<file path="src/rtl/mdu_issue.sv">
// Issue sequencer between the E-stage and the multiply/divide unit: accepts one
// MDU instruction at a time, drives it to the unit for one cycle, waits out
// multiply/divide latency and returns MFHI/MFLO read data as a registered pulse.
module mdu_issue (
  input  logic        clk,
  input  logic        reset,
  input  logic        req_valid,
  input  logic [3:0]  req_op,
  input  logic [31:0] req_a,
  input  logic [31:0] req_b,
  output logic        req_ready,
  output logic        stall,
  output logic [3:0]  mdu_op,
  output logic [31:0] mdu_a,
  output logic [31:0] mdu_b,
  input  logic        md_busy,
  input  logic [31:0] md_out,
  output logic [31:0] rd_data,
  output logic        rd_valid
);

  localparam int unsigned OP_W   = 4;
  localparam int unsigned DATA_W = 32;

  // Shared MDU opcode encodings
  localparam logic [OP_W-1:0] MDU_NONE  = OP_W'(0);
  localparam logic [OP_W-1:0] MDU_MULT  = OP_W'(1);
  localparam logic [OP_W-1:0] MDU_MULTU = OP_W'(2);
  localparam logic [OP_W-1:0] MDU_DIV   = OP_W'(3);
  localparam logic [OP_W-1:0] MDU_DIVU  = OP_W'(4);
  localparam logic [OP_W-1:0] MDU_MFHI  = OP_W'(5);
  localparam logic [OP_W-1:0] MDU_MFLO  = OP_W'(6);
  localparam logic [OP_W-1:0] MDU_MTHI  = OP_W'(7);
  localparam logic [OP_W-1:0] MDU_MTLO  = OP_W'(8);

  typedef enum logic [1:0] {
    IDLE  = 2'd0,
    ISSUE = 2'd1,
    WAIT  = 2'd2
  } state_t;

  state_t              state_q, state_d;
  logic [OP_W-1:0]     op_q, op_d;
  logic [OP_W-1:0]     mdu_op_d;
  logic [DATA_W-1:0]   mdu_a_d, mdu_b_d;
  logic [DATA_W-1:0]   rd_data_d;
  logic                rd_valid_d;
  logic                accept;

  // Opcodes that actually reach the unit; everything else is accepted and dropped
  function automatic logic is_issuable(input logic [OP_W-1:0] op);
    return (op >= MDU_MULT) && (op <= MDU_MTLO);
  endfunction

  // Multi-cycle operations that keep the unit busy after issue
  function automatic logic is_long(input logic [OP_W-1:0] op);
    return (op == MDU_MULT) || (op == MDU_MULTU) || (op == MDU_DIV) || (op == MDU_DIVU);
  endfunction

  // HI/LO reads that return data through rd_data
  function automatic logic is_read(input logic [OP_W-1:0] op);
    return (op == MDU_MFHI) || (op == MDU_MFLO);
  endfunction

  // Handshake: ready only when idle, out of reset and the unit is not busy
  assign req_ready = reset && (state_q == IDLE) && !md_busy;
  assign stall     = req_valid && !req_ready;
  assign accept    = req_valid && req_ready;

  // State register
  always_ff @(posedge clk) begin
    if (!reset) begin
      state_q <= IDLE;
    end else begin
      state_q <= state_d;
    end
  end

  // Next-state and next-output logic
  always_comb begin
    state_d    = state_q;
    op_d       = op_q;
    mdu_op_d   = MDU_NONE;
    mdu_a_d    = mdu_a;
    mdu_b_d    = mdu_b;
    rd_data_d  = rd_data;
    rd_valid_d = 1'b0;
    case (state_q)
      IDLE: begin
        if (accept) begin
          op_d = req_op;
          if (is_issuable(req_op)) begin
            state_d  = ISSUE;
            mdu_op_d = req_op;
            mdu_a_d  = req_a;
            mdu_b_d  = req_b;
          end
        end
      end
      ISSUE: begin
        if (is_long(op_q)) begin
          state_d = WAIT;
        end else begin
          state_d = IDLE;
          if (is_read(op_q)) begin
            rd_data_d  = md_out;
            rd_valid_d = 1'b1;
          end
        end
      end
      WAIT: begin
        if (!md_busy) begin
          state_d = IDLE;
        end
      end
      default: begin
        state_d = IDLE;
      end
    endcase
  end

  // Registered unit drive, latched opcode and read-data outputs
  always_ff @(posedge clk) begin
    if (!reset) begin
      op_q     <= MDU_NONE;
      mdu_op   <= MDU_NONE;
      mdu_a    <= '0;
      mdu_b    <= '0;
      rd_data  <= '0;
      rd_valid <= 1'b0;
    end else begin
      op_q     <= op_d;
      mdu_op   <= mdu_op_d;
      mdu_a    <= mdu_a_d;
      mdu_b    <= mdu_b_d;
      rd_data  <= rd_data_d;
      rd_valid <= rd_valid_d;
    end
  end

endmodule

</file>
<file path="config.mk">
export PLATFORM = asap7
export DESIGN_NAME = mdu_issue
export DESIGN_NICKNAME = d
export VERILOG_FILES = /design/src/rtl/mdu_issue.sv
export SDC_FILE = /design/constraint.sdc
export NUM_CORES = 1
export LEC_CHECK = 0
export BUFFER_PORTS_ARGS = -buffer_cell BUFx2_ASAP7_75t_R
export CAP_MARGIN = 10
export CELL_PAD_IN_SITES_DETAIL_PLACEMENT = 1
export CELL_PAD_IN_SITES_GLOBAL_PLACEMENT = 1
export CORE_ASPECT_RATIO = 1.5
export CORE_MARGIN = 2
export CORE_UTILIZATION = 36
export CORNER = WC
export DETAILED_ROUTE_END_ITERATION = 8
export GPL_ROUTABILITY_DRIVEN = 0
export GPL_TIMING_DRIVEN = 0
export HOLD_SLACK_MARGIN = 2.0
export MAX_ROUTING_LAYER = M5
export PLACE_DENSITY = 0.81
export SLEW_MARGIN = 30
export SYNTH_ARGS = -nofsm -noshare
export SYNTH_HDL_FRONTEND = slang
export SYNTH_SLANG_ARGS = --single-unit
</file>
<file path="constraint.sdc">
# times in ps, capacitances in fF
create_clock -name clk -period 460 [get_ports clk]
set_input_delay 0 -clock clk [delete_from_list [all_inputs] [get_ports clk]]
set_output_delay 0 -clock clk [all_outputs]
set_load 3 [all_outputs]
</file>
Word-level counts from Yosys, hierarchy flattened
Cells that the tools add are included.
Widths: inputs -> output; s select.

storage, ports and cells
  bits of input ports = 104
  bits in registers = 107
  logic and storage cells = 47
  output and inout port bits = 103

cells by class
  multiplexer cells = 6
  eq/ne operators = 11
  reduce and logical (&&, ||, !) cells = 18
  order comparisons = 2
  bitwise gates (word level) = 3

operator list
  operator            count
  $eq 4x3->1 const B  3
  $reduce_and 3->1    3
  $eq 4x2->1 const B  2
  $mux 2              4
  $pmux 2 s3          1
  $logic_and 1x1->1   5
  $eq 4x1->1 const B  1
  $ge 4x1->1 const B  1
  $le 4x4->1 const B  1
  $logic_or 1x1->1    4
  $ne 2x2->1 const B  2
  $reduce_and 4->1    1
  $not 1->1           3
  $reduce_or 3->1     1
  $eq 2x1->1 const B  1
  $eq 2x2->1 const B  1
  $logic_not 1->1     2
  $logic_not 2->1     1
  $ne 2x1->1 const B  1
  $reduce_and 2->1    1
  $mux 1              1

Logic depth before layout (Yosys ltp)
Gate-level depths: netlist of run 1.

  depth after elaboration = 6
  depth in mapped cells = 7
  gate-level depth less buffers = 4

Least setup slack after synthesis of run 1
OpenSTA, ideal clock, no wires.

  path kind = register -> register
  start point = register op_q[1]
  end point = register rd_data[23]
  required time = 432.7 ps
  cell stages (with the launch flop) = 8
  setup time = 27.3 ps
  slack = 54.5 ps
  period minus slack after synthesis = 405.5 ps
  data arrival time = 378.2 ps
  buffers on the path = 3
  cell sequence = DFFHQNx1 XNOR2x1 OR5x1 BUFx3 BUFx6f NAND2x1 OA211x2 BUFx3

on the way
  word-level cells in the longest chain between the ends = 6
  elaborated cells between the ends (all ways) = 12
  those cells by class = 6 x eq/ne; 1 x bitwise; 5 x reduce/logical

RTL lines
  element                                   line  text
  start: declaration                        43    logic [OP_W-1:0] op_q, op_d;
  start signal: assignment                  132   op_q <= op_d;
  $eq 4x1->1 or $eq 4x2->1 (tied branches)  57    return (op == MDU_MULT) || (op == MDU_MULTU) || (op == MDU_DIV) || (op == MDU_DIVU);
  $logic_or 1x1->1 (3 in series)            57
  $not 1->1 (no line)                       n/a
  $reduce_and 3->1 (no line) *              n/a
  end signal: assignment                    136   rd_data <= rd_data_d;
  end: declaration                          18    output logic [31:0] rd_data,

Every way passes the cells marked *; elsewhere a longest branch is shown, timed or not.
A chain may end at the register's enable or synchronous reset.

Worst setup path after layout of run 1
  start point = register op_q[0]
  end point = register rd_data[10]

The elaborated chain is that of the path after synthesis.

==> results.yml, run 1 <==
routing:
  vias: 6608
  wl_m2_microns: 870
  wl_m3_microns: 1260
  drt_iter0_drc: 122
  drt-total-wl_microns: 2550
  wl_m4_microns: 264
  drc_errors: 0
  avgViaCountPerCell: 5.80
  drt_first_pass_iters: 4
  postRouteAntennaNets: 0
  wl_per_cell_microns: 2.24
timing:
  clock.fmax_mhz: 2260
  finalHoldViolCount: 0
  tightest_slew_ps: 127
  whs_ps: 15.7
  finalSetupViolations: 0
  setup_tns_ps: 0
  relSlewSlack: 0.604
  period_needed_ps: 442
  rsz0062_at_grt: "no"
  final.setup.worst_slack_ps: 18.2
  fin_crit_sh: 0.960
  clock_skew_ps: 9.05
  maxSlewViolCount: 0
yosys:
  yosysWarnings: 1
  ys_ff_latch: 107
  syn_nets: 679
  syn_area_per_cell_sq_um: 0.129
  synthesis.area_sq_um: 74.1
  synth.distinct_cells: 21
  syn-instance-count: 575
  ys_seq_area_frac: 0.421
placement:
  pre_cts_slack_ps: 34.1
  place_area_sq_um: 92.8
  dp_cells: 909
  port_buffers: 206
  post-dp-hpwl_microns: 1640
cts:
  clock-sinks: 107
  ctsResizeCount: 0
  cts_hold_repair.buffers: 186
  cts.clk_slew.worst_paths_ps: 53
  tritoncts: "done"
  cts_made_buffers: 9
  cts.path.max_buffers: 2
  clock_latency_ps: 105
  cts_setup_buffers: 0
  cts_root_buf: "BUFx4"
  h-tree-depth: 3
floorplanning:
  start_util: 0.369
  die_h_microns: 21.6
  die_w_microns: 15.7
  coreArea_sq_um: 201
  core.rowCount: 64
  ios: 207
  die_area_sq_um: 339
finish:
  final_area_sq_um: 111
  final_cells: 1140
  nFillCells: 1557
  antenna_cells: 0
  nets: 1111
  final_util: 0.553
  drive_gt1_frac: 0.670
  regArea_sq_um: 31.2
  syn_to_final_growth_pct: 49.9
  multi_input_area_sq_um: 22.8
worst_hold_path:
  hold_class: "in -> reg"
power_and_ir_drop:
  p_per_area_nw_per_um2: 4200
  vdd_drop_max_uv: 1530
  power_mw: 0.467
  power_leakage_nw: 1830
global_route:
  grt_first_pass_wirelength_microns: 3700
  grt_pass1_vias: 6686
  grt_overflow: 0
  grt_start_max_net_pins: 20
  grtUsageTotal: 0.116
critical_path:
  start_kind: "flip-flop"
  worstSetupPathType: "reg -> reg"
  path_max_fanout: 10
  cp.arrival_ps: 525
  endpoint_kind: "flip-flop"
  crit_required_ps: 544
run:
  max_cap_viol_count: 0
status:
  status: "complete, no violations"
-- cell usage in the layout (no fill, tap or decap), types with 3 or more instances in the layout --
| master | instances |
|---|---|
| INVx6 | 3 |
| INVx1 | 109 |
| AND3x1 | 4 |
| BUFx2 | 472 |
| BUFx4 | 9 |
| BUFx6f | 51 |
| BUFx12f | 5 |
| OA211x2 | 99 |
| AO21x1 | 64 |
| NAND2x1 | 38 |
| AND4x1 | 3 |
| DFFHQNx1 | 107 |
| BUFx3 | 31 |
-- sequential cells by signal (all words and copies together) (netlist names) --
register / cells
op_q: 4
mdu_a: 32
state_q: 2
rd_valid: 1
mdu_op: 4
rd_data: 32
mdu_b: 32
-- layer usage --
layer,global-route usage,share of wire
M7,-,0
M6,-,0
M5,0.0375,0.062
M3,0.189,0.49
M2,0.162,0.34
M4,0.0439,0.10
-- worst max-delay path, stage by stage, from the launching register on --
cell,delay (ps)
DFFHQNx1,110
XNOR2x1,41
OR5x1,80
BUFx3,51
BUFx6f,45
NAND2x1,21
OA211x2,42
BUFx3,25
-- cells in the mapped netlist --
master	n	area, sq um
BUFx2	51	3.72
NAND2x1	38	3.32
BUFx12f	5	1.31
DFFHQNx1	107	31.2
AOI21x1	1	0.117
AO21x1	64	5.60
OA21x2	1	0.102
OR5x1	2	0.233
OR3x1	1	0.0875
AND4x1	3	0.306
BUFx6f	51	7.44
AND5x2	1	0.292
BUFx4f	1	0.117
XNOR2x1	2	0.350
BUFx3	31	2.71
OA211x2	99	11.5
XNOR2x2	1	0.160
NOR3x1	1	0.160
AND3x1	4	0.350
INVx1	109	4.77
NOR2x1	2	0.175
-- cell type report --
class                           count  share of cell area
Sequential cell                   107               0.281
Timing Repair Buffer              421               0.276
Multi-Input combinational cell    220               0.205
Buffer                            139               0.138
Inverter                          109              0.0429
Tap cell                          128              0.0336
Clock buffer                       11              0.0140
Clock inverter                      5             0.00893
-- cells by family after synthesis --
logic type,Yosys count,share of synthesized area
AO/OA/AOI/OAI,165,0.234
XOR/XNOR,3,0.00689
buffers and inverters,248,0.271
flip-flops,107,0.421
AND/OR/NAND/NOR,52,0.0665
-- report_power, final --
part / switching [mW] / internal (mW) / total [mW]
registers: 0.00219 / 0.224 / 0.226
logic: 0.0393 / 0.0593 / 0.100
clock network: 0.0816 / 0.0589 / 0.141
-- final timing paths --
kind                   startpoint                       end  slack (ps)  cells after the start
max          op_q[0]$_SDFFE_PN0P_  rd_data[10]$_SDFFE_PN0P_          18                      7
min                     req_a[30]    mdu_a[30]$_SDFFE_PN0P_          16                      5
max reg2reg  op_q[0]$_SDFFE_PN0P_  rd_data[10]$_SDFFE_PN0P_          18                      7
min reg2reg  op_q[3]$_SDFFE_PN0P_   state_q[1]$_SDFFE_PN0P_         110                      2
Power figures use the tool's default switching activity.
==> run 2: changes to the inputs <==
--- a/config.mk
+++ b/config.mk
@@ -6,19 +6,19 @@
 export NUM_CORES = 1
 export LEC_CHECK = 0
 export BUFFER_PORTS_ARGS = -buffer_cell BUFx2_ASAP7_75t_R
-export CAP_MARGIN = 10
+export CAP_MARGIN = 25
 export CELL_PAD_IN_SITES_DETAIL_PLACEMENT = 1
 export CELL_PAD_IN_SITES_GLOBAL_PLACEMENT = 1
 export CORE_ASPECT_RATIO = 1.5
 export CORE_MARGIN = 2
-export CORE_UTILIZATION = 36
+export CORE_UTILIZATION = 35
 export CORNER = WC
 export DETAILED_ROUTE_END_ITERATION = 8
 export GPL_ROUTABILITY_DRIVEN = 0
 export GPL_TIMING_DRIVEN = 0
 export HOLD_SLACK_MARGIN = 2.0
 export MAX_ROUTING_LAYER = M5
-export PLACE_DENSITY = 0.81
+export PLACE_DENSITY = 0.79
 export SLEW_MARGIN = 30
 export SYNTH_ARGS = -nofsm -noshare
 export SYNTH_HDL_FRONTEND = slang
==> results.yml, run 2 (same netlist as run 1, synthesis figures left out) <==
power_and_ir_drop:
  power_mw: 0.449
  p_clk_frac: 0.275
  seq_power_share: 0.504
  power_leakage_nw: 1820
  vdd_drop_max_uv: 1270
  internal_power_mw: 0.338
  p_per_area_nw_per_um2: 4080
  switching_share: 0.242
  switchingPower_mw: 0.109
  combPwrFrac: 0.221
timing:
  clock.fmax_mhz: 2260
  maxSlewViolCount: 0
  finalHoldViolCount: 0
  rsz0062_at_grt: "no"
  setup_tns_ps: 0
  period_needed_ps: 442
  clock_skew_ps: 6.64
  relSlewSlack: 0.607
  tightest_slew_ps: 126
  fin_crit_sh: 0.962
  finalSetupViolations: 0
cts:
  clock-sinks: 107
  tritoncts: "done"
  cts.path.max_buffers: 2
  cts_root_buf: "BUFx4"
  cts_made_buffers: 9
  cts_setup_buffers: 0
  h-tree-depth: 3
  clock_latency_ps: 98
  cts.clk_slew.worst_paths_ps: 42
placement:
  port_buffers: 206
  dp_cells: 911
  place_area_sq_um: 92.9
  post-dp-hpwl_microns: 1620
floorplanning:
  die_h_microns: 21.8
  coreArea_sq_um: 207
  start_util: 0.359
  die_w_microns: 15.9
  die_area_sq_um: 346
  core.rowCount: 65
  ios: 207
finish:
  final_area_sq_um: 110
  nFillCells: 1588
  syn_to_final_growth_pct: 48.6
  antenna_cells: 0
  layout_common_cells: "BUFx2, INVx1, DFFHQNx1"
  final_cells: 1137
  drive_gt1_frac: 0.668
  nets: 1107
  final_util: 0.533
  final_common_cell: "BUFx2"
  top_regs: "mdu_a: 32 flops, mdu_b: 32 flops, rd_data: 32 flops"
routing:
  postRouteAntennaNets: 0
  vias: 6489
  drc_errors: 0
  avgViaCountPerCell: 5.71
  wl_per_cell_microns: 2.13
  drt_first_pass_iters: 4
  drt-total-wl_microns: 2420
  drt_iter0_drc: 86
run:
  max_cap_viol_count: 0
global_route:
  grt_overflow: 0
  grtUsageTotal: 0.105
  grt_pass1_vias: 6546
  grt_start_max_net_pins: 16
  grt_first_pass_wirelength_microns: 3470
critical_path:
  crit_path_top_delay_cell: "DFFHQNx1"
  start_kind: "flip-flop"
  crit_top_cell: "BUFx3"
  cp.arrival_ps: 521
  cpLargestDelayFamily: "buffers and inverters"
  crit_required_ps: 539
  path_max_fanout: 10
  crit_path_max_incr_delay_ps: 108
  endpoint_kind: "flip-flop"
  worstSetupPathType: "reg -> reg"
  cp_cell_sequence: "XNOR2x1 > OR5x1 > BUFx3 > BUFx6f > NAND2x1 > OA211x2 > BUFx3"
  crit_buf_inv: 3
  regToRegSetupSlack_ps: 18
status:
  status: "complete, no violations"
worst_hold_path:
  hold_class: "in -> reg"
-- run 2: cell count changes in the layout (fill, tap and decap cells not counted) --
cell          delta
BUFx24           -1
CKINVDCx5p33     -2
BUFx4f           +1
BUFx2            -2
INVx6            -3
BUFx10           +2
-- run 2: area by class of cell --
| class | count | area, sq um | share of cell area |
|---|---|---|---|
| Sequential cell | 107 | 31.2 | 0.284 |
| Clock buffer | 15 | 1.79 | 0.0163 |
| Timing Repair Buffer | 417 | 30.4 | 0.276 |
| Tap cell | 130 | 3.79 | 0.0344 |
| Inverter | 109 | 4.77 | 0.0433 |
| Buffer | 139 | 15.3 | 0.139 |
| Multi-Input combinational cell | 220 | 22.8 | 0.207 |
-- run 2: per-stage QoR --
stage | hold WS (ps) | setup WS, ps
2_1_floorplan | 3.91 | 54.5
3_3_place_gp | 37.8 | 35.5
3_5_place_dp | 38.9 | 34.6
4_1_cts | -32.0 | 27.0
5_1_grt | 1.76 | 6.89
6_report | 8.84 | 17.6
-- run 2: layer usage --
| metal | up-vias | GRT usage | wire length, microns |
|---|---|---|---|
| M1 | 2617 | - | - |
| M2 | 3398 | 0.142 | 826 |
| M3 | 354 | 0.171 | 1200 |
| M4 | 120 | 0.0423 | 254 |
| M5 | 0 | 0.0370 | 145 |
| M6 | 0 | - | 0 |
| M7 | - | - | 0 |
-- run 2: final timing paths --
kind | depth (start not counted) | start | endpoint
setup reg to reg | 7 | op_q[1]$_SDFFE_PN0P_ | rd_data[7]$_SDFFE_PN0P_
hold / removal | 5 | req_b[1] | mdu_b[1]$_SDFFE_PN0P_
setup / recovery | 7 | op_q[1]$_SDFFE_PN0P_ | rd_data[7]$_SDFFE_PN0P_
hold reg to reg | 2 | mdu_b[1]$_SDFFE_PN0P_ | mdu_b[1]$_SDFFE_PN0P_
-- run 2: worst min-delay path: cells and delay by family --
family / cells / cell delay, ps
AOI/OAI and AO/OA: 1 / 34
and+or+nand+nor: 1 / 21
buffers and inverters: 3 / 77
-- run 2: repair_timing --
item | CTS | global route
gates resized for setup | 0 | 0
endpoints found under the setup margin | 0 | 0
hold buffers | 186 | 25
hold endpoints to repair | 105 | 14
-- run 2: power by group through the flow --
stage / Clock, mW / Sequential, mW / Combinational, mW
after detailed placement: 0 / 0.236 / 0.0745
after global routing: 0.132 / 0.226 / 0.104
after CTS: 0.127 / 0.226 / 0.0956
final: 0.123 / 0.226 / 0.0994
after global placement: 0 / 0.236 / 0.0741
after floorplan: 0 / 0.235 / 0.0506
==> run 3: changes to the inputs <==
--- a/config.mk
+++ b/config.mk
@@ -13,6 +13,7 @@
 export CORE_MARGIN = 2
 export CORE_UTILIZATION = 35
 export CORNER = WC
+export CTS_BUF_LIST = BUFx4_ASAP7_75t_R BUFx8_ASAP7_75t_R BUFx16f_ASAP7_75t_R
 export DETAILED_ROUTE_END_ITERATION = 8
 export GPL_ROUTABILITY_DRIVEN = 0
 export GPL_TIMING_DRIVEN = 0
==> results.yml, run 3 (same netlist as run 1, synthesis figures left out) <==
cts:
  cts.path.max_buffers: 2
  clock-sinks: 107
  cts.clk_slew.worst_paths_ps: 43
  tritoncts: "done"
  ctsResizeCount: 0
  cts_root_buf: "BUFx4"
  h-tree-depth: 3
  cts_made_buffers: 9
  clock_latency_ps: 98
floorplanning:
  die_h_microns: 21.8
  core.rowCount: 65
  ios: 207
  coreArea_sq_um: 207
  die_area_sq_um: 346
  start_util: 0.359
  die_w_microns: 15.9
critical_path:
  rr_startpoint: "op_q[1]$_SDFFE_PN0P_"
  crit_path_max_incr_delay_ps: 108
  cp_cell_sequence: "XNOR2x1 > OR5x1 > BUFx3 > BUFx6f > NAND2x1 > OA211x2 > BUFx3"
  reg2regPathDepth: 7
  crit_required_ps: 541
  crit_top_cell: "BUFx3"
  endpoint_kind: "flip-flop"
  crit_path_top_delay_cell: "DFFHQNx1"
  regToRegSetupSlack_ps: 24
  path_max_fanout: 10
  r2r_end: "rd_data[8]$_SDFFE_PN0P_"
  worstSetupPathType: "reg -> reg"
  start_kind: "flip-flop"
  crit_buf_inv: 3
  cpLargestDelayFamily: "buffers and inverters"
  cp.arrival_ps: 516
routing:
  vias: 6483
  avgViaCountPerCell: 5.71
  drt_first_pass_iters: 4
  drt_iter0_drc: 75
  drc_errors: 0
  drt-total-wl_microns: 2440
  wl_per_cell_microns: 2.15
  postRouteAntennaNets: 0
global_route:
  grt_start_max_net_pins: 16
  grtUsageTotal: 0.106
  grt_overflow: 0
  grt_pass1_vias: 6499
  grt_first_pass_wirelength_microns: 3480
timing:
  period_needed_ps: 436
  fin_crit_sh: 0.948
  rsz0062_at_grt: "no"
  maxSlewViolCount: 0
  finalHoldViolCount: 0
  clock_skew_ps: 6.74
  final.setup.worst_slack_ps: 24.1
  finalSetupViolations: 0
  relSlewSlack: 0.619
  tightest_slew_ps: 122
  setup_tns_ps: 0
  clock.fmax_mhz: 2290
  whs_ps: 8.24
power_and_ir_drop:
  switching_share: 0.252
  power_leakage_nw: 1810
  p_clk_frac: 0.252
  p_per_area_nw_per_um2: 3970
  seq_power_share: 0.520
  power_mw: 0.435
  combPwrFrac: 0.229
  internal_power_mw: 0.324
  vdd_drop_max_uv: 1310
  switchingPower_mw: 0.110
placement:
  post-dp-hpwl_microns: 1620
  pre_cts_slack_ps: 34.6
  place_area_sq_um: 92.9
  port_buffers: 206
finish:
  top_regs: "mdu_a: 32 flops, mdu_b: 32 flops, rd_data: 32 flops"
  nets: 1106
  syn_to_final_growth_pct: 48.1
  drive_gt1_frac: 0.668
  layout_common_cells: "BUFx2, INVx1, DFFHQNx1"
  final_area_sq_um: 110
  final_common_cell: "BUFx2"
  antenna_cells: 0
worst_hold_path:
  hold_depth: 5
  whs_endpoint: "mdu_op[1]$_SDFF_PN0_"
  hold_class: "in -> reg"
  worstHoldStart: "req_op[1]"
status:
  status: "complete, no violations"
run:
  max_cap_viol_count: 0
run 3: changes by cell type in the layout (fill, tap and decap cells not counted), sizes merged:
cell | previous run | this run
BUF | 571 | 567
INV | 109 | 112
run 3: power by group through the flow:
stage	combinational, mW	clock, mW	sequential, mW
finish	0.0994	0.110	0.226
global route	0.104	0.117	0.226
CTS	0.0956	0.112	0.226
detailed placement	0.0745	0	0.236
global placement	0.0741	0	0.236
floorplan	0.0506	0	0.235
run 3: layout make-up:
| cell class | instances | area, sq um |
|---|---|---|
| fillers | 1584 | 96.9 |
| flip-flops and latches | 107 | 31.2 |
| repair buffers | 416 | 30.3 |
| multi-input cells | 220 | 22.8 |
| plain buffers | 139 | 15.3 |
| inverters | 109 | 4.77 |
| well taps | 130 | 3.79 |
| clock buffers | 12 | 1.30 |
| clock inverters | 3 | 0.175 |
run 3: routing by layer:
metal  vias to the layer above  routed length, microns  share of wire  track usage
M7                           -                       0              0            -
M6                           0                       0              0            -
M5                           0                     143          0.059       0.0367
M4                         112                     256           0.10       0.0415
M3                         357                    1220           0.50        0.171
M2                        3399                     825           0.34        0.146
M1                        2615                       -              -            -
run 3: how the worst max path moves through the flow:
stage,to,start,cells past startpoint
final,rd_data[8]$_SDFFE_PN0P_,op_q[1]$_SDFFE_PN0P_,7
after global routing,rd_data[4]$_SDFFE_PN0P_,op_q[1]$_SDFFE_PN0P_,7
after CTS,rd_data[4]$_SDFFE_PN0P_,op_q[1]$_SDFFE_PN0P_,7
after detailed placement,rd_data[7]$_SDFFE_PN0P_,op_q[1]$_SDFFE_PN0P_,7
after global placement,rd_data[8]$_SDFFE_PN0P_,op_q[1]$_SDFFE_PN0P_,7
after floorplan,rd_data[23]$_SDFFE_PN0P_,op_q[1]$_SDFFE_PN0P_,7
run 3: worst reg2reg max path: stages (launching register included):
cell	delay, ps
DFFHQNx1	108
XNOR2x1	43
OR5x1	80
BUFx3	51
BUFx6f	47
NAND2x1	23
OA211x2	43
BUFx3	25
run 3: timing repair:
action | CTS | global route
hold buffers | 186 | 24
setup buffers | 0 | 0
endpoints found under the hold margin | 105 | 13
run 3: per-stage QoR:
step / util / std cells
floorplan: - / 575
global placement: 0.450 / 911
detailed placement: 0.450 / 911
CTS: 0.522 / 1112
global route: 0.531 / 1136
finish: 0.531 / 1136
